This run uses the ASAP7 PDK with modified .lib files. The gates' delay, capacitance and power values were changed, so the results differ from those of the original ASAP7. The other PDK files (.lef, .gds, wire RC) are unchanged.

## config.mk

```make
export PLATFORM = asap7
export DESIGN_NAME = store_buffer
export DESIGN_NICKNAME = d
export VERILOG_FILES = /design/src/rtl/store_buffer.sv
export SDC_FILE = /design/constraint.sdc
export NUM_CORES = 1
export LEC_CHECK = 0
export ABC_AREA = 1
export BC_NLDM_LIB_FILES = /design/modified/asap7sc7p5t_AO_RVT_FF_nldm_211120.lib /design/modified/asap7sc7p5t_INVBUF_RVT_FF_nldm_220122.lib /design/modified/asap7sc7p5t_OA_RVT_FF_nldm_211120.lib /design/modified/asap7sc7p5t_SIMPLE_RVT_FF_nldm_211120.lib /design/modified/asap7sc7p5t_SEQ_RVT_FF_nldm_220123.lib
export BUFFER_PORTS_ARGS = -buffer_cell BUFx2_ASAP7_75t_R
export CAP_MARGIN = 15
export CORE_MARGIN = 2
export CORE_UTILIZATION = 49
export CORNER = BC
export DETAILED_ROUTE_END_ITERATION = 8
export GPL_TIMING_DRIVEN = 0
export PLACE_DENSITY = 0.69
export SYNTH_ARGS = -nofsm -noshare
export SYNTH_HDL_FRONTEND = slang
export SYNTH_SLANG_ARGS = --single-unit
```

## constraint.sdc

```tcl
# times in ps, capacitances in fF
create_clock -name clk -period 572 [get_ports clk]
set_clock_uncertainty 10 [all_clocks]
set_input_delay 28.6 -clock clk [delete_from_list [all_inputs] [get_ports clk]]
set_output_delay 28.6 -clock clk [all_outputs]
set_load 2 [all_outputs]
```

## src/rtl/store_buffer.sv

```systemverilog
// Purpose : in-order buffer of committed stores draining to dmem, with byte-granular load forwarding.
// Latency : a push is presented to dmem the cycle after it is accepted; forwarding is combinational.
// Backpres: store_buffer_full (registered count only) stalls upstream; dmem_resp paces the drain.
//
// Ports:
//   clk, rst                  clock / asynchronous active-low reset
//   sb_push*                  retiring store: address, lane mask, lane-aligned data
//   store_buffer_full/empty   occupancy flags derived from the registered count
//   dmem_addr/wmask/wdata     one outstanding write, held until dmem_resp; all zero when idle
//   dmem_resp                 single-cycle write-complete pulse
//   ld_addr, ld_fwd_*         load-address probe and merged forwarded bytes
module store_buffer #(
    parameter  int SB_DEPTH    = 2,
    localparam int SB_NUM_ELEM = 2 ** SB_DEPTH
) (
    input  logic        clk,
    input  logic        rst,
    input  logic        sb_push,
    input  logic [31:0] sb_push_addr,
    input  logic [3:0]  sb_push_wmask,
    input  logic [31:0] sb_push_wdata,
    output logic        store_buffer_full,
    output logic        store_buffer_empty,
    output logic [31:0] dmem_addr,
    output logic [3:0]  dmem_wmask,
    output logic [31:0] dmem_wdata,
    input  logic        dmem_resp,
    input  logic [31:0] ld_addr,
    output logic [3:0]  ld_fwd_mask,
    output logic [31:0] ld_fwd_data
);

    typedef struct packed {
        logic [29:0] word;
        logic [3:0]  wmask;
        logic [31:0] wdata;
    } sb_entry_t;

    typedef enum logic {IDLE, BUSY} state_t;

    localparam logic [SB_DEPTH:0] FULL_CNT = (SB_DEPTH + 1)'(SB_NUM_ELEM);

    sb_entry_t                 entries [SB_NUM_ELEM];
    logic [SB_NUM_ELEM-1:0]    valid;
    logic [SB_DEPTH-1:0]       head;
    logic [SB_DEPTH-1:0]       tail;
    logic [SB_DEPTH:0]         count;
    logic [SB_DEPTH:0]         count_nxt;
    state_t                    state;
    state_t                    state_nxt;
    logic                      push;
    logic                      pop;

    assign store_buffer_full  = (count == FULL_CNT);
    assign store_buffer_empty = (count == '0);

    assign push = sb_push && !store_buffer_full;
    // A response only retires an entry while a request is actually on the bus.
    assign pop  = (state == BUSY) && dmem_resp;

    always_comb begin
        count_nxt = count;
        unique case ({push, pop})
            2'b10:   count_nxt = count + 1'b1;
            2'b01:   count_nxt = count - 1'b1;
            default: count_nxt = count;
        endcase
    end

    // Entry payload needs no reset: it is only observed through valid bits or the BUSY state.
    always_ff @(posedge clk) begin
        if (push) begin
            entries[head] <= '{word: sb_push_addr[31:2], wmask: sb_push_wmask, wdata: sb_push_wdata};
        end
    end

    always_ff @(posedge clk or negedge rst) begin
        if (!rst) begin
            head  <= '0;
            tail  <= '0;
            count <= '0;
            valid <= '0;
        end else begin
            count <= count_nxt;
            if (push) begin
                head        <= head + 1'b1;
                valid[head] <= 1'b1;
            end
            if (pop) begin
                tail        <= tail + 1'b1;
                valid[tail] <= 1'b0;
            end
        end
    end

    // Drain FSM: state register
    always_ff @(posedge clk or negedge rst) begin
        if (!rst) begin
            state <= IDLE;
        end else begin
            state <= state_nxt;
        end
    end

    // Drain FSM: next state. Leaving IDLE looks at the incoming push too, so a
    // store accepted this cycle is on the bus the very next cycle.
    always_comb begin
        state_nxt = state;
        unique case (state)
            IDLE: if (count_nxt != '0) state_nxt = BUSY;
            BUSY: if (pop && count_nxt == '0) state_nxt = IDLE;
            default: state_nxt = IDLE;
        endcase
    end

    // Drain FSM: outputs
    always_comb begin
        dmem_addr  = '0;
        dmem_wmask = '0;
        dmem_wdata = '0;
        if (state == BUSY) begin
            dmem_addr  = {entries[tail].word, 2'b00};
            dmem_wmask = entries[tail].wmask;
            dmem_wdata = entries[tail].wdata;
        end
    end

    // Forwarding: walk entries oldest to youngest so later stores overwrite
    // earlier ones lane by lane. The entry retiring this cycle is still valid here.
    always_comb begin
        logic [SB_DEPTH-1:0] idx;
        ld_fwd_mask = '0;
        ld_fwd_data = '0;
        idx         = '0;
        for (int i = 0; i < SB_NUM_ELEM; i++) begin
            idx = tail + SB_DEPTH'(i);
            if (valid[idx] && entries[idx].word == ld_addr[31:2]) begin
                for (int b = 0; b < 4; b++) begin
                    if (entries[idx].wmask[b]) begin
                        ld_fwd_mask[b]         = 1'b1;
                        ld_fwd_data[8*b +: 8]  = entries[idx].wdata[8*b +: 8];
                    end
                end
            end
        end
    end

endmodule
```

## asap7_excerpts/config.mk

```make
# Some lines of asap7/config.mk
# The design's config.mk overrides what is set with ?=.
export DONT_USE_CELLS          = *x1p*_ASAP7* *xp*_ASAP7*
export DONT_USE_CELLS          += SDF* ICG*
export MIN_ROUTING_LAYER       ?= M2
export MIN_CLK_ROUTING_LAYER   ?= M4
export MAX_ROUTING_LAYER       ?= M7
```

## asap7_excerpts/tech.lef

```lef
# Some lines of asap7/lef/asap7_tech_1x_201209.lef
LAYER M2
  TYPE ROUTING ;
  DIRECTION HORIZONTAL ;
  WIDTH 0.018 ;
  PITCH 0.045 0.036 ;
END M2
LAYER M3
  TYPE ROUTING ;
  DIRECTION VERTICAL ;
  PITCH 0.036 ;
  WIDTH 0.018 ;
END M3
LAYER M4
  TYPE ROUTING ;
  DIRECTION HORIZONTAL ;
  PITCH 0.048 ;
  WIDTH 0.024 ;
END M4
LAYER M5
  TYPE ROUTING ;
  DIRECTION VERTICAL ;
  PITCH 0.048 ;
  WIDTH 0.024 ;
END M5
LAYER M6
  TYPE ROUTING ;
  DIRECTION HORIZONTAL ;
  PITCH 0.064 ;
  WIDTH 0.032 ;
END M6
LAYER M7
  TYPE ROUTING ;
  DIRECTION VERTICAL ;
  PITCH 0.064 ;
  WIDTH 0.032 ;
  TYPE ROUTING ;
  DIRECTION VERTICAL ;
END M7
# Some lines of asap7/lef/asap7sc7p5t_28_R_1x_220121a.lef
SITE asap7sc7p5t
  CLASS CORE ;
  SIZE 0.054 BY 0.270 ;
END asap7sc7p5t
```

## asap7_excerpts/setRC.tcl

```tcl
# Some lines of asap7/setRC.tcl
# Resistance in kohm and capacitance in fF, per um of wire. Final timing uses extracted values instead.
set_layer_rc -layer M2 -resistance 4.62311E-02 -capacitance 1.84542E-01
set_layer_rc -layer M3 -resistance 3.63251E-02 -capacitance 1.53955E-01
set_layer_rc -layer M4 -resistance 2.03083E-02 -capacitance 1.89434E-01
set_layer_rc -layer M5 -resistance 1.93005E-02 -capacitance 1.71593E-01
set_layer_rc -layer M6 -resistance 1.18619E-02 -capacitance 1.76146E-01
set_layer_rc -layer M7 -resistance 1.25311E-02 -capacitance 1.47030E-01
set_wire_rc -signal -resistance 3.23151E-02 -capacitance 1.73323E-01
set_wire_rc -clock -resistance 5.13971E-02 -capacitance 1.44549E-01
```

## asap7_excerpts/modified/cells.lib

```liberty
/* modified .lib (not the original values) */
/* An excerpt, not the whole library; the values are the modified ones that the flow read. Cells:
   for some kinds of gate, the type with the most total area after synthesis of the first run. Some
   cells of the worst setup path after layout of the first run are included. Delay tables are given
   for some arcs of that path, cut to the rows and columns near its slews and loads. The other
   tables are samples, cut to their first index points. Units and nominal conditions, the same in
   each file, are given once. Everything else is left out. */
/* /design/modified/asap7sc7p5t_AO_RVT_FF_nldm_211120.lib (modified) */
library (asap7sc7p5t_AO_RVT_FF_nldm_211120) {
  delay_model : table_lookup;
  capacitive_load_unit (1,ff);
  leakage_power_unit : "1pW";
  time_unit : "1ps";
  voltage_unit : "1V";
  input_threshold_pct_fall : 50;
  input_threshold_pct_rise : 50;
  nom_voltage : 0.77;
  output_threshold_pct_fall : 50;
  output_threshold_pct_rise : 50;
  slew_lower_threshold_pct_fall : 10;
  slew_lower_threshold_pct_rise : 10;
  slew_upper_threshold_pct_fall : 90;
  slew_upper_threshold_pct_rise : 90;
  lu_table_template (delay_template_7x7_x1) {
    variable_1 : input_net_transition;
    variable_2 : total_output_net_capacitance;
  }
  cell (AO21x1_ASAP7_75t_R) {
    area : 0.08748;
    leakage_power () {
      value : 234.563;
    }
    pin (Y) {
      direction : output;
      function : "(A1 * A2) + (B)";
    }
    pin (A1) {
      direction : input;
      capacitance : 0.905212;
    }
    pin (A2) {
      direction : input;
      capacitance : 0.925893;
    }
    pin (B) {
      direction : input;
      capacitance : 0.926316;
    }
  }
  cell (AOI21x1_ASAP7_75t_R) {
    area : 0.11664;
    pin (Y) {
      direction : output;
      function : "(!A1 * !B) + (!A2 * !B)";
      timing () {
        related_pin : "A1";
        timing_sense : negative_unate;
        timing_type : combinational;
        cell_fall (delay_template_7x7_x1) {
          index_1 ("5, 10, 20");
          index_2 ("2.88, 5.76");
          values ( \
            "7.18039, 11.0433", \
            "8.15765, 12.0506", \
            "10.1443, 14.0819" \
          );
        }
      }
    }
    pin (A1) {
      direction : input;
      capacitance : 1.81009;
    }
    pin (A2) {
      direction : input;
      capacitance : 1.59106;
    }
    pin (B) {
      direction : input;
      capacitance : 1.81277;
    }
  }
}
/* /design/modified/asap7sc7p5t_INVBUF_RVT_FF_nldm_220122.lib (modified) */
library (asap7sc7p5t_INVBUF_RVT_FF_nldm_211120) {
  lu_table_template (delay_template_7x7_x1) {
    variable_1 : input_net_transition;
    variable_2 : total_output_net_capacitance;
  }
  cell (BUFx2_ASAP7_75t_R) {
    area : 0.0729;
    leakage_power () {
      value : 122.64;
    }
    pin (Y) {
      direction : output;
      function : "A";
      timing () {
        related_pin : "A";
        timing_sense : positive_unate;
        timing_type : combinational;
        cell_rise (delay_template_7x7_x1) {
          index_1 ("10, 20");
          index_2 ("1.44, 2.88");
          values ( \
            "12.7938, 14.8469", \
            "15.2259, 17.2662" \
          );
        }
      }
    }
    pin (A) {
      direction : input;
      capacitance : 0.82517;
    }
  }
  cell (INVx1_ASAP7_75t_R) {
    area : 0.04374;
    leakage_power () {
      value : 42.4011;
    }
    pin (Y) {
      direction : output;
      function : "!A";
    }
    pin (A) {
      direction : input;
      capacitance : 0.881994;
    }
  }
  cell (INVx2_ASAP7_75t_R) {
    area : 0.05832;
    pin (Y) {
      direction : output;
      function : "!A";
      timing () {
        related_pin : "A";
        timing_sense : negative_unate;
        timing_type : combinational;
        cell_fall (delay_template_7x7_x1) {
          index_1 ("10, 20, 40, 80");
          index_2 ("1.44, 2.88, 5.76");
          values ( \
            "4.24756, 5.8522, 8.47902", \
            "5.34116, 7.48269, 10.7548", \
            "6.70299, 9.59713, 13.9661", \
            "8.28187, 12.1214, 17.928" \
          );
        }
      }
    }
    pin (A) {
      direction : input;
      capacitance : 1.70338;
    }
  }
}
/* /design/modified/asap7sc7p5t_OA_RVT_FF_nldm_211120.lib (modified) */
library (asap7sc7p5t_OA_RVT_FF_nldm_211120) {
  lu_table_template (delay_template_7x7_x1) {
    variable_1 : input_net_transition;
    variable_2 : total_output_net_capacitance;
  }
  power_lut_template (power_template_7x7_x1) {
    variable_1 : input_transition_time;
    variable_2 : total_output_net_capacitance;
  }
  cell (OAI21x1_ASAP7_75t_R) {
    area : 0.11664;
    leakage_power () {
      value : 224.358;
    }
    pin (Y) {
      direction : output;
      function : "(!A1 * !A2) + (!B)";
      timing () {
        related_pin : "A2";
        timing_sense : negative_unate;
        timing_type : combinational;
        cell_rise (delay_template_7x7_x1) {
          index_1 ("5, 10");
          index_2 ("1.44, 2.88, 5.76");
          values ( \
            "7.0303, 9.76363, 15.1892", \
            "7.91911, 10.6646, 16.098" \
          );
        }
      }
      internal_power () {
        related_pin : "B";
        when : "(!A1 * A2)";
        rise_power (power_template_7x7_x1) {
          index_1 ("5, 10");
          index_2 ("0.72, 1.44, 2.88");
          values ( \
            "0.632147, 0.64437, 0.66137", \
            "0.617502, 0.624878, 0.640463" \
          );
        }
      }
    }
    pin (A1) {
      direction : input;
      capacitance : 1.26399;
    }
    pin (A2) {
      direction : input;
      capacitance : 1.1005;
    }
    pin (B) {
      direction : input;
      capacitance : 1.40647;
    }
  }
}
/* /design/modified/asap7sc7p5t_SIMPLE_RVT_FF_nldm_211120.lib (modified) */
library (asap7sc7p5t_SIMPLE_RVT_FF_nldm_250407) {
  lu_table_template (delay_template_7x7) {
    variable_1 : input_net_transition;
    variable_2 : total_output_net_capacitance;
  }
  power_lut_template (power_template_7x7) {
    variable_1 : input_transition_time;
    variable_2 : total_output_net_capacitance;
  }
  cell (AND3x1_ASAP7_75t_R) {
    area : 0.08748;
    cell_leakage_power : 112.199;
    leakage_power () {
      value : 112.199;
    }
    pin (Y) {
      direction : output;
      function : "(A * B * C)";
      timing () {
        related_pin : "A";
        timing_sense : positive_unate;
        timing_type : combinational;
        cell_rise (delay_template_7x7) {
          index_1 ("5, 10, 20");
          index_2 ("0.72, 1.44");
          values ( \
            "15.393, 17.8948", \
            "16.6202, 19.108", \
            "19.0527, 21.5536" \
          );
        }
      }
    }
    pin (A) {
      direction : input;
      capacitance : 0.718654;
    }
    pin (B) {
      direction : input;
      capacitance : 0.673692;
    }
    pin (C) {
      direction : input;
      capacitance : 0.709959;
    }
  }
  cell (NAND2x1_ASAP7_75t_R) {
    area : 0.08748;
    cell_leakage_power : 175.985;
    leakage_power () {
      value : 175.985;
    }
    pin (Y) {
      direction : output;
      function : "(!A) + (!B)";
      timing () {
        related_pin : "A";
        timing_sense : negative_unate;
        timing_type : combinational;
        cell_rise (delay_template_7x7) {
          index_1 ("5, 10");
          index_2 ("0.72, 1.44");
          values ( \
            "8.37534, 10.5378", \
            "10.1455, 12.3209" \
          );
        }
      }
    }
    pin (A) {
      direction : input;
      capacitance : 1.5861;
    }
    pin (B) {
      direction : input;
      capacitance : 1.58841;
    }
  }
  cell (NOR2x1_ASAP7_75t_R) {
    area : 0.08748;
    cell_leakage_power : 114.224;
    leakage_power () {
      value : 114.224;
    }
    pin (Y) {
      direction : output;
      function : "(!A * !B)";
      timing () {
        related_pin : "B";
        timing_sense : negative_unate;
        timing_type : combinational;
        cell_fall (delay_template_7x7) {
          index_1 ("10, 20, 40");
          index_2 ("0.72, 1.44");
          values ( \
            "5.24937, 6.71352", \
            "6.51961, 8.45561", \
            "8.22599, 10.7425" \
          );
        }
      }
      internal_power () {
        related_pin : "B";
        rise_power (power_template_7x7) {
          index_1 ("5, 10, 20");
          index_2 ("0.72, 1.44, 2.88");
          values ( \
            "0.938271, 0.959954, 0.977394", \
            "0.914163, 0.932145, 0.955843", \
            "0.909903, 0.919027, 0.93414" \
          );
        }
      }
    }
    pin (A) {
      direction : input;
      capacitance : 1.19838;
    }
    pin (B) {
      direction : input;
      capacitance : 1.21461;
    }
  }
  cell (OR2x2_ASAP7_75t_R) {
    area : 0.08748;
    pin (Y) {
      direction : output;
      function : "(A) + (B)";
      timing () {
        related_pin : "A";
        timing_sense : positive_unate;
        timing_type : combinational;
        cell_fall (delay_template_7x7) {
          index_1 ("5, 10");
          index_2 ("1.44, 2.88, 5.76");
          values ( \
            "9.63972, 11.0648, 13.4402", \
            "10.3275, 11.7515, 14.13" \
          );
        }
      }
    }
    pin (A) {
      direction : input;
      capacitance : 0.57986;
    }
    pin (B) {
      direction : input;
      capacitance : 0.577762;
    }
  }
  cell (OR4x1_ASAP7_75t_R) {
    area : 0.10206;
    cell_leakage_power : 88.7771;
    leakage_power () {
      value : 88.7771;
    }
    pin (Y) {
      direction : output;
      function : "(A) + (B) + (C) + (D)";
    }
    pin (A) {
      direction : input;
      capacitance : 0.663499;
    }
    pin (B) {
      direction : input;
      capacitance : 0.619781;
    }
    pin (C) {
      direction : input;
      capacitance : 0.618457;
    }
    pin (D) {
      direction : input;
      capacitance : 0.636747;
    }
  }
  cell (TIEHIx1_ASAP7_75t_R) {
    area : 0.04374;
    cell_leakage_power : 1.9805;
    leakage_power () {
      value : 1.9805;
    }
    pin (H) {
      direction : output;
      function : "1";
    }
  }
  cell (XOR2x2_ASAP7_75t_R) {
    area : 0.16038;
    cell_leakage_power : 417.958;
    leakage_power () {
      value : 417.958;
    }
    pin (Y) {
      direction : output;
      function : "(A * !B) + (!A * B)";
      timing () {
        related_pin : "A";
        timing_sense : non_unate;
        timing_type : combinational;
        cell_rise (delay_template_7x7) {
          index_1 ("5, 10");
          index_2 ("1.44, 2.88, 5.76");
          values ( \
            "17.1338, 19.0513, 22.3156", \
            "18.2221, 20.1427, 23.4064" \
          );
        }
      }
    }
    pin (A) {
      direction : input;
      capacitance : 1.15516;
    }
    pin (B) {
      direction : input;
      capacitance : 1.25482;
    }
  }
}
/* /design/modified/asap7sc7p5t_SEQ_RVT_FF_nldm_220123.lib (modified) */
library (asap7sc7p5t_SEQ_RVT_FF_nldm_220123) {
  lu_table_template (delay_template_7x7) {
    variable_1 : input_net_transition;
    variable_2 : total_output_net_capacitance;
  }
  power_lut_template (passive_power_template_7x1) {
    variable_1 : input_transition_time;
  }
  cell (DFFASRHQNx1_ASAP7_75t_R) {
    area : 0.37908;
    pin (QN) {
      direction : output;
      function : "IQN";
      timing () {
        related_pin : "CLK";
        timing_sense : non_unate;
        timing_type : rising_edge;
        cell_rise (delay_template_7x7) {
          index_1 ("5, 10, 20, 40");
          index_2 ("1.44, 2.88, 5.76");
          values ( \
            "38.0473, 43.5271, 52.6244", \
            "39.4809, 44.9634, 54.0588", \
            "42.0266, 47.5086, 56.6069", \
            "45.7177, 51.2012, 60.2988" \
          );
        }
      }
    }
    pin (CLK) {
      direction : input;
      capacitance : 0.548436;
    }
    pin (D) {
      direction : input;
      capacitance : 0.679538;
    }
    pin (RESETN) {
      direction : input;
      capacitance : 0.875171;
    }
    pin (SETN) {
      direction : input;
      capacitance : 1.26926;
    }
    ff (IQN,IQNN) {
      clear : "!SETN";
      clocked_on : "CLK";
      next_state : "!D";
      preset : "!RESETN";
    }
  }
  cell (DFFHQNx1_ASAP7_75t_R) {
    area : 0.2916;
    leakage_power () {
      value : 373.731;
    }
    pin (QN) {
      direction : output;
      function : "IQN";
    }
    pin (CLK) {
      direction : input;
      capacitance : 0.568991;
      internal_power () {
        when : "(!D * !QN)";
        fall_power (passive_power_template_7x1) {
          index_1 ("5, 10");
          values ( \
            "0.912422, 0.905057" \
          );
        }
      }
    }
    pin (D) {
      direction : input;
      capacitance : 0.677272;
    }
    ff (IQN,IQNN) {
      clocked_on : "CLK";
      next_state : "!D";
    }
  }
}
```

# results with the modified .lib
### Yosys cells after proc, flatten, opt, wreduce, memory -nomap -nowiden

Memory sizes are Yosys's and may differ from the RTL's.
Cells that the tools add are included.
Widths: inputs -> output; s select.

* register bits: 12
* RAM bits: 264
* bits of input ports: 104
* logic and storage cells: 106
* memories: 1

* add/subtract/negate cells: 6
* order comparisons: 7
* equality and inequality tests: 7
* mux-type cells: 63
* bitwise operators: 4
* reductions and logical operators: 13

Memory list
* entries: depth 4, bits a word 66, rd ports 4, clocked after memory_dff 0, wr ports 1, line 43 `sb_entry_t entries [SB_NUM_ELEM];`

Operators by type and width (number)
* $mux 32: 6
* $mux 8: 16
* $eq 30x30->1: 4
* $mux 4: 7
* $mux 1: 26
* $lt 2x3->1 const B: 5
* $logic_and 1x1->1: 9
* $bmux 1 s2: 4
* $logic_not 3->1: 2
* $pmux 3 s2: 1
* $add 2x1->2 const B: 2
* $add 2x2->2 const B: 2
* $and 4x4->4: 1
* $demux 1 s2: 2
* $ge 2x1->1 const B: 2
* $not 4->4: 1
* $or 4x4->4: 1
* $add 3x1->3 const B: 1
* $eq 3x3->1 const B: 1
* $reduce_bool 3->1: 1
* $sub 3x1->3 const B: 1
* $eq 2x1->1 const B: 1
* $eq 2x2->1 const B: 1
* $pmux 1 s2: 1
* 2 further kinds: 2

### Logic depth before layout (Yosys ltp)

Gate-level depths: netlist of the first run.

* depth after elaboration: 10
* gate-level depth with buffers: 17

### Least setup slack after synthesis of the first run

No wires, ideal clock.

* path type: register to output
* start: register tail[1]
* end: output ld_fwd_data[16]
* data arrival time: 247.3 ps
* data required time: 533.4 ps
* setup slack: 286.1 ps
* stages on the path, launching flop included: 16
* buffers on the path: 5
* cells stage by stage: DFFASRHQNx1 -> BUFx3 -> INVx2 -> BUFx3 -> BUFx4f -> BUFx3 -> OAI21x1 -> AOI21x1 -> OAI22x1 -> OR4x1 -> OR2x2 -> OR3x1 -> BUFx3 -> NOR3x1 -> NOR2x1 -> OAI21x1

* cells in the longest elaborated chain, start to end: 10
* elaborated cells between the ends (all ways): 28
* those cells by class: add/sub (3); eq/ne (4); mux (16); reduce/logical (4); memory (1)

RTL lines
* start, declared: line 46 `logic [SB_DEPTH-1:0] tail;`
* start signal, assigned: line 90 `tail <= tail + 1'b1;`
* branches (longest 9 deep; another with $mem_v2 4x66)
* $mux 32 (*): line 137 `if (valid[idx] && entries[idx].word == ld_addr[31:2]) begin`
* end, declared: line 30 `output logic [31:0] ld_fwd_data`

Mark *: on every way between the ends. The select of a mux whose other input is x is not followed.

### Worst setup path in the final report of the first run

* start: register tail[1]
* end: output ld_fwd_data[6]

The elaborated chain is that of the path after synthesis.

### Cells and area after synthesis of the first run, for the excerpt's cell types

Instances and area
* NOR2x1: number 1006, area of all instances 88.005 µm²
* DFFHQNx1: number 264, area of all instances 76.982 µm²
* OAI21x1: number 440, area of all instances 51.322 µm²
* AO21x1: number 563, area of all instances 49.251 µm²
* AOI21x1: number 167, area of all instances 19.479 µm²
* BUFx2: number 180, area of all instances 13.122 µm²
* AND3x1: number 145, area of all instances 12.685 µm²
* INVx1: number 268, area of all instances 11.722 µm²
* OR4x1: number 71, area of all instances 7.246 µm²
* DFFASRHQNx1: number 12, area of all instances 4.549 µm²
* OR2x2: number 44, area of all instances 3.849 µm²
* XOR2x2: number 10, area of all instances 1.604 µm²
* NAND2x1: number 17, area of all instances 1.487 µm²
* INVx2: number 1, area of all instances 0.058 µm²
* TIEHIx1: number 1, area of all instances 0.044 µm²
* types not in the excerpt (15): number 272, area of all instances 31.668 µm²
* all cells: number 3461, area of all instances 373.073 µm²

### Worst setup path after layout of the first run, arc by arc

With extracted wires. A load is pins plus wire; the timer also models wire resistance, so a delay can differ from the table's value at that load.

* path type: register to output
* clock arrival at the launching flip-flop: 67.9 ps

Arcs
* DFFASRHQNx1: arc CLK->QN, edge in and out rise->rise, input wire delay 0.0 ps, slew at the input 19.2 ps, fanout 3, load 4.16 fF, arc delay 51.1 ps, arrival at the output 119.0 ps
* BUFx3: arc A->Y, edge in and out rise->rise, input wire delay 0.5 ps, slew at the input 34.0 ps, fanout 10, load 10.41 fF, arc delay 23.4 ps, arrival at the output 142.9 ps
* INVx2: arc A->Y, edge in and out rise->fall, input wire delay 0.6 ps, slew at the input 23.3 ps, fanout 2, load 2.10 fF, arc delay 6.5 ps, arrival at the output 150.0 ps
* BUFx3: arc A->Y, edge in and out fall->fall, input wire delay 0.1 ps, slew at the input 8.2 ps, fanout 10, load 15.00 fF, arc delay 19.8 ps, arrival at the output 170.0 ps
* BUFx3: arc A->Y, edge in and out fall->fall, input wire delay 4.9 ps, slew at the input 31.1 ps, fanout 10, load 19.17 fF, arc delay 27.1 ps, arrival at the output 201.9 ps
* BUFx4f: arc A->Y, edge in and out fall->fall, input wire delay 8.6 ps, slew at the input 43.3 ps, fanout 10, load 21.12 fF, arc delay 27.3 ps, arrival at the output 237.8 ps
* OAI21x1: arc B->Y, edge in and out fall->rise, input wire delay 9.1 ps, slew at the input 40.7 ps, fanout 2, load 2.99 fF, arc delay 12.1 ps, arrival at the output 258.9 ps
* AOI21x1: arc A1->Y, edge in and out rise->fall, input wire delay 0.4 ps, slew at the input 18.2 ps, fanout 1, load 2.95 fF, arc delay 9.7 ps, arrival at the output 269.1 ps
* NOR2x1: arc B->Y, edge in and out fall->rise, input wire delay 0.5 ps, slew at the input 14.5 ps, fanout 1, load 1.46 fF, arc delay 7.8 ps, arrival at the output 277.3 ps
* OAI21x1: arc B->Y, edge in and out rise->fall, input wire delay 0.1 ps, slew at the input 10.2 ps, fanout 1, load 1.68 fF, arc delay 7.3 ps, arrival at the output 284.7 ps
* OR4x1: arc A->Y, edge in and out fall->fall, input wire delay 0.2 ps, slew at the input 9.3 ps, fanout 1, load 1.49 fF, arc delay 14.8 ps, arrival at the output 299.8 ps
* OR2x2: arc A->Y, edge in and out fall->fall, input wire delay 0.2 ps, slew at the input 8.2 ps, fanout 4, load 4.87 fF, arc delay 12.3 ps, arrival at the output 312.3 ps
* OR3x1: arc B->Y, edge in and out fall->fall, input wire delay 1.8 ps, slew at the input 12.0 ps, fanout 1, load 1.11 fF, arc delay 12.8 ps, arrival at the output 326.8 ps
* BUFx3: arc A->Y, edge in and out fall->fall, input wire delay 0.1 ps, slew at the input 6.1 ps, fanout 9, load 15.93 fF, arc delay 18.2 ps, arrival at the output 345.1 ps
* NOR3x1: arc C->Y, edge in and out fall->rise, input wire delay 7.3 ps, slew at the input 36.8 ps, fanout 1, load 1.35 fF, arc delay 11.1 ps, arrival at the output 363.5 ps
* NOR2x1: arc B->Y, edge in and out rise->fall, input wire delay 0.1 ps, slew at the input 15.2 ps, fanout 1, load 1.26 fF, arc delay 7.1 ps, arrival at the output 370.7 ps
* OAI21x1: arc A2->Y, edge in and out fall->rise, input wire delay 0.1 ps, slew at the input 8.7 ps, fanout 1, load 1.82 fF, arc delay 8.3 ps, arrival at the output 379.2 ps
* BUFx2: arc A->Y, edge in and out rise->rise, input wire delay 0.4 ps, slew at the input 12.5 ps, fanout 1, load 2.21 fF, arc delay 14.4 ps, arrival at the output 394.0 ps

* data arrival time: 394.2 ps
* data required time: 533.4 ps
* setup slack: 139.2 ps

# results with the modified .lib
==> results.tsv, run 1 <==
metric	value	unit
clock_sinks	276	
core.rowCount	101	
dr.pass1.iters	5	
wirelength	13700	um
crit_top_cell	BUFx3	
rsz0062_at_grt	false	
cts_root_buf	BUFx8	
m2_length	4610	um
die_area	998	um^2
relSlewSlack	0.753	
syn_area	373	um^2
hold_start	sb_push_addr[27]	
grt_remaining_overflow	0	
ir_drop	8040	uV
core-area	751	um^2
cts_tree	done	
reg2reg_from	tail[1]$_DFFE_PN0P_	
rrSetupSlack	245	ps
cp_data_required_time	533	ps
crit_slowest_cell	DFFASRHQNx1	
cts_setup_buffers	0	
port_buffers	189	
tightest_slew	79.1	ps
reg2reg_to	valid[0]$_DFF_PN0_	
crit_start	tail[1]$_DFFE_PN0P_	
cts_htree_levels	1	
drc	0	
cp_cell_sequence	BUFx3, INVx2, BUFx3, BUFx3, BUFx4f, OAI21x1, AOI21x1, NOR2x1, OAI21x1, OR4x1, OR2x2, OR3x1, BUFx3, NOR3x1, NOR2x1, OAI21x1, BUFx2	
slew_violations	0	
path_depth	17	
finalHoldViolations	0	
yosysSeqAreaShare	0.219	
drt_iter0_drc	724	
cellPowerDensity	28100	mW/mm^2
min_path_type	input port to register	
yosys.area.top_type	NOR2x1	
track_usage	0.157	
tns	0	ps
ios	210	
ctsResizeCount	0	
clk_pin_slew	19	ps
hold_buffers	356	
crit_family	buffers and inverters	
synth.distinct_cells	30	
cts_buffer_depth	3	
place.gp.congestion	0.726	
dr_total_vias	35200	
routed-wl-m4	2460	um
fmax	2310	MHz
area_delta_synth_final	14.4	%
layout.cells.non_filler	4297	
synth_area_per_cell	0.108	um^2
clkLatencyLatePin	69	ps
placed_area	395	um^2
design_area	427	um^2
synth_area_leaders	NOR2x1 24%, DFFHQNx1 21%, OAI21x1 14%	
avgRoutedWirePerCell	3.18	um
synth_top_area_frac	0.236	
leakage	547	nW
fin_nets	4139	
ys_ff_latch	276	
period_share	0.757	
drive_gt1_frac	0.240	
syn_inst	3461	
grt_pass1_wl	19000	um
crit_path_end_kind	output port	
slowest_delay	51	ps
worstSetupEndpoint	ld_fwd_data[6]	
cap_violations	0	
cp.buffers_inverters	7	
cp_max_fo	10	
setup_viol	0	
initial_utilization	0.497	
dp.cells	3915	
grt_pass1_vias	29900	
yosysWarnings	1	
period_minus_slack	433	ps
status	finished clean	
grt_max_degree	30	
timing_worst_setup_path_type	register to output port	
startpoint_type	register	
antenna_cells	0	
hpwl	10400	um
r2r_cells	8	
numCtsBuffers	15	
whs	2.86	ps
viasPerCell	8.20	
ant_nets	0	
die_y	31.6	um
crit_arrival	394	ps
wl_m3	6010	um
fill_cells	4523	
die_width	31.6	um
-- flip-flops by register name (all words and copies together) (netlist names) --
name / cells
entries: 264
state: 1
valid: 4
count: 3
tail: 2
head: 2
-- area by class of cell --
cell class / instances / area (um^2) / area share
plain buffers: 274 / 23.4 / 0.0549
clock buffers: 18 / 4.99 / 0.0117
clock inverters: 8 / 1.02 / 0.00239
inverters: 270 / 11.9 / 0.0278
multi-input cells: 2639 / 256 / 0.600
flip-flops and latches: 276 / 81.5 / 0.191
well taps: 253 / 7.38 / 0.0173
tie cells: 14 / 0.612 / 0.00144
repair buffers: 545 / 39.7 / 0.0931
-- Yosys cell counts --
cell         instances
BUFx3               55
NOR3x2               3
NOR2x1            1006
BUFx6f              23
AND2x2               9
DFFHQNx1           264
AOI22x1              1
BUFx12f              2
AND3x1             145
INVx4                1
TIEHIx1              1
OA21x2              58
OR4x1               71
BUFx2              180
TIELOx1              1
OAI21x1            440
XNOR2x2              1
XOR2x2              10
BUFx4f              14
AO21x1             563
AO22x1               3
INVx2                1
OR3x1               44
OR2x2               44
INVx1              268
OAI22x1              4
NOR3x1              53
AOI21x1            167
DFFASRHQNx1         12
NAND2x1             17
-- cells in the final DEF (no fill, tap or decap), types with 3 or more instances in the layout --
cell	synthesis	layout
OAI21x1	440	440
AND3x1	145	145
OR4x1	71	71
OAI22x1	4	4
TIEHIx1	1	12
BUFx6f	23	23
BUFx8	0	3
INVx1	268	268
OA21x2	58	58
DFFHQNx1	264	264
NOR3x1	53	53
XOR2x2	10	10
NOR2x1	1006	1006
OR2x2	44	44
BUFx3	55	57
BUFx16f	0	12
BUFx4f	14	14
AOI21x1	167	167
AO22x1	3	3
AND2x2	9	9
NAND2x1	17	17
OR3x1	44	44
DFFASRHQNx1	12	12
NOR3x2	3	3
AO21x1	563	563
BUFx2	180	725
-- worst min-delay path, delay by kind of cell --
family,cells,cell delay [ps]
buf+inv,5,56
compound gates,1,11
-- metal layers --
| metal | vias to the layer above | track usage | share of wire |
|---|---|---|---|
| M7 | - | 0 | 0 |
| M6 | 2 | 0 | 0.0010 |
| M5 | 15 | 0.0382 | 0.042 |
| M4 | 424 | 0.0715 | 0.18 |
| M3 | 3307 | 0.298 | 0.44 |
| M2 | 18900 | 0.361 | 0.34 |
| M1 | 12600 | - | - |
-- through the flow --
step                 util  power [mW]  worst slack, ps
floorplan               -        9.44              286
global placement    0.526        10.8              225
detailed placement  0.526        10.9              226
CTS                 0.568        11.8              150
global route        0.568        12.2              132
finish              0.568        12.0              139
-- worst min-delay path by stage --
| stage | endpoint | slack, ps | cells past startpoint |
|---|---|---|---|
| final | entries[2][61]$_DFFE_PP_ | 3 | 6 |
| after detailed placement | count[2]$_DFF_PN0_ | 22 | 1 |
| after floorplan | count[0]$_DFF_PN0_ | 3 | 0 |
| after global routing | entries[0][37]$_DFFE_PP_ | 3 | 6 |
| after global placement | count[2]$_DFF_PN0_ | 22 | 1 |
| after CTS | entries[3][25]$_DFFE_PP_ | 0.3 | 6 |
-- logic make-up after synthesis --
kind of cell	synth area share
compound gates	0.341
xor+xnor	0.00473
buf+inv	0.0947
flops	0.219
other cells	0.000234
simple gates	0.341
-- report_power, final --
group	internal, mW	switching, mW	total [mW]
combinational	3.88	5.15	9.03
clock	0.396	0.328	0.724
sequential	1.76	0.454	2.22
Note: power is estimated with default switching activity, not from simulation.
==> inputs of run 2 (changes only) <==
--- a/config.mk
+++ b/config.mk
@@ -5,7 +5,7 @@
 export SDC_FILE = /design/constraint.sdc
 export NUM_CORES = 1
 export LEC_CHECK = 0
-export ABC_AREA = 1
+export ABC_AREA = 0
 export BC_NLDM_LIB_FILES = /design/modified/asap7sc7p5t_AO_RVT_FF_nldm_211120.lib /design/modified/asap7sc7p5t_INVBUF_RVT_FF_nldm_220122.lib /design/modified/asap7sc7p5t_OA_RVT_FF_nldm_211120.lib /design/modified/asap7sc7p5t_SIMPLE_RVT_FF_nldm_211120.lib /design/modified/asap7sc7p5t_SEQ_RVT_FF_nldm_220123.lib
 export BUFFER_PORTS_ARGS = -buffer_cell BUFx2_ASAP7_75t_R
 export CAP_MARGIN = 15
@@ -14,7 +14,7 @@
 export CORNER = BC
 export DETAILED_ROUTE_END_ITERATION = 8
 export GPL_TIMING_DRIVEN = 0
-export PLACE_DENSITY = 0.69
+export PLACE_DENSITY = 0.72
 export SYNTH_ARGS = -nofsm -noshare
 export SYNTH_HDL_FRONTEND = slang
 export SYNTH_SLANG_ARGS = --single-unit
==> constraint.sdc (replaced) <==
# times in ps, capacitances in fF
create_clock -name clk -period 351 [get_ports clk]
set_clock_uncertainty 10 [all_clocks]
set_input_delay 17.55 -clock clk [delete_from_list [all_inputs] [get_ports clk]]
set_output_delay 17.55 -clock clk [all_outputs]
set_load 2 [all_outputs]
# results with the modified .lib
==> run 2 against run 1 <==
  * The flow now finishes with violations (negative setup slack)
  * Combinational power grew 33%
  * Critical path depth shrank 2
  * Cell count shrank 14%
  * Flip-flop and latch count is the same
  * Wire length shrank 9.2%
==> results.tsv, run 2 <==
metric	value	unit
grt_pass1_vias	28000	
grt_remaining_overflow	0	
yosys-top-cells-count	449 x AO21x1, 299 x AND2x2, 264 x DFFHQNx1	
area_delta_synth_final	18.6	%
clock_sinks	276	
hpwl	9080	um
cts_tree	done	
slew_violations	0	
reg.largest.list	entries (264), valid (4), count (3)	
synth_area_per_cell	0.115	um^2
dr_total_vias	32000	
grt_pass1_wl	17200	um
drc	0	
setup_viol	62	
violations	negative setup slack	
port_buffers	193	
worst_slack	-69.6	ps
cp_max_fo	7	
internal_power	9.57	mW
final_common_cell	BUFx2	
ir_drop	12700	uV
period_share	1.20	
cts_root_buf	BUFx8	
rsz0062_at_grt	true	
drive_gt1_frac	0.493	
regMostFlops	entries	
relSlewSlack	0.784	
ant_nets	0	
leakage	555	nW
dominantRegCellSynth	DFFHQNx1	
synth.distinct_cells	48	
crit_arrival	393	ps
yosysSeqAreaShare	0.247	
largest_reg_flops	264	
fin_nets	3576	
design_area	391	um^2
cts_htree_levels	1	
timing_worst_setup_path_type	register to output port	
finalHoldViolations	0	
wirelength	12400	um
placed_area	351	um^2
syn_inst	2873	
grt_max_degree	29	
cap_violations	0	
synthArstFlopShare	0.0435	
drt_iter0_drc	780	
ys_ff_latch	276	
cp_data_required_time	323	ps
period_minus_slack	421	ps
cts_buffer_depth	3	
fmax	2380	MHz
die_width	29.9	um
track_usage	0.157	
dr.pass1.iters	4	
die_area	896	um^2
initial_utilization	0.497	
share_comb_of_total_power	0.723	
pre_cts_slack	-14.2	ps
clockPowerShare	0.064	
synth_most_common_cell	AO21x1	
syn_area	330	um^2
clkLatencyLatePin	66	ps
antenna_cells	0	
viasPerCell	8.62	
layout_common_cells	672 x BUFx2, 447 x AO21x1, 295 x AND2x2, 264 x DFFHQNx1, 262 x OA211x2	
cellPowerDensity	42600	mW/mm^2
clk_pin_slew	16	ps
whs	0.825	ps
status	finished with violations	
avgRoutedWirePerCell	3.34	um
tightest_slew	69.0	ps
startpoint_type	register	
core.rowCount	95	
power.share.sequential	0.213	
crit_path_end_kind	output port	
ios	210	
p_switching	7.07	mW
tns	-2502	ps
yosysWarnings	1	
synth_area_leaders	DFFHQNx1 23%, AO21x1 12%, OA211x2 9.3%	
numCtsBuffers	14	
synth_top_area_frac	0.233	
sw_frac_of_total	0.425	
yosys.area.top_type	DFFHQNx1	
min_path_type	input port to register	
place.gp.congestion	0.757	
die_y	29.9	um
core-area	663	um^2
## run 2: critical path, cell delays in order, from the launching register on
cell,delay [ps]
DFFASRHQNx1,39
BUFx3,18
BUFx12f,17
BUFx4,24
AND2x2,19
AO21x1,13
OR3x1,8
AND4x1,21
AND4x1,24
AND4x2,32
BUFx6f,18
BUFx12f,18
NAND3x1,7
OA211x2,20
OAI21x1,9
BUFx2,15
## run 2: power groups by stage
stage                     Clock [mW]  Combinational (mW)  Sequential [mW]
after global routing            1.09                12.2             3.57
after CTS                       1.06                11.6             3.54
after floorplan                    0                9.13             3.52
final                           1.06                12.0             3.54
after detailed placement           0                11.0             3.59
after global placement             0                10.9             3.59
## run 2: final timing paths
path                                          start                  endpoint  slack [ps]  cells after the start
min reg2reg                entries[1][35]$_DFFE_PP_  entries[1][35]$_DFFE_PP_          31                      2
min in group asynchronous                       rst        count[2]$_DFF_PN0_           5                      7
min                                 sb_push_addr[2]  entries[2][36]$_DFFE_PP_         0.8                      6
max reg2reg                      count[0]$_DFF_PN0_  entries[3][47]$_DFFE_PP_          56                     10
max in group asynchronous                       rst       head[1]$_DFFE_PN0P_         307                      7
max                             tail[0]$_DFFE_PN0P_           ld_fwd_data[30]         -70                     15
## run 2: final cells by class
type / instances / area (um^2)
clock buffers: 18 / 4.64
flip-flops and latches: 276 / 81.5
fillers: 3590 / 272
clock inverters: 4 / 0.539
well taps: 238 / 6.94
repair buffers: 571 / 42.5
plain buffers: 242 / 25.9
multi-input cells: 2143 / 219
tie cells: 14 / 0.612
inverters: 210 / 9.23
## run 2: layer usage
metal	track usage	wire [um]	part of all wire	vias to the layer above
M1	-	-	-	11100
M2	0.320	3710	0.30	16900
M3	0.324	5870	0.47	3382
M4	0.0584	1970	0.16	614
M5	0.0601	823	0.066	18
M6	0.000135	14	0.0011	4
M7	0.00186	16	0.0013	-
## run 2: through the flow
step,cells,util,power (mW)
finish,3716,0.589,16.6
global route,3716,0.589,16.9
CTS,3710,0.585,16.2
detailed placement,3316,0.529,14.6
global placement,3316,0.529,14.5
floorplan,2885,-,12.6
## run 2: cell families (layout without fill, tap and decap cells)
kind of cell | after synthesis | after routing | synth area share
buffers and inverters | 452 | 1045 | 0.0900
other | 2 | 14 | 0.000265
XOR/XNOR | 74 | 74 | 0.0360
AND/OR/NAND/NOR | 952 | 952 | 0.269
AO/OA/AOI/OAI | 1117 | 1117 | 0.358
flip-flops | 276 | 276 | 0.247
## run 2: timing repair
action / CTS / global route
endpoints found under the setup margin: 83 / 83
resized for setup: 158 / 60
pin swaps: 8 / 3
endpoints found under the hold margin: 287 / 1
cloned: 7 / 3
hold buffers: 359 / 1
setup buffers: 6 / 2
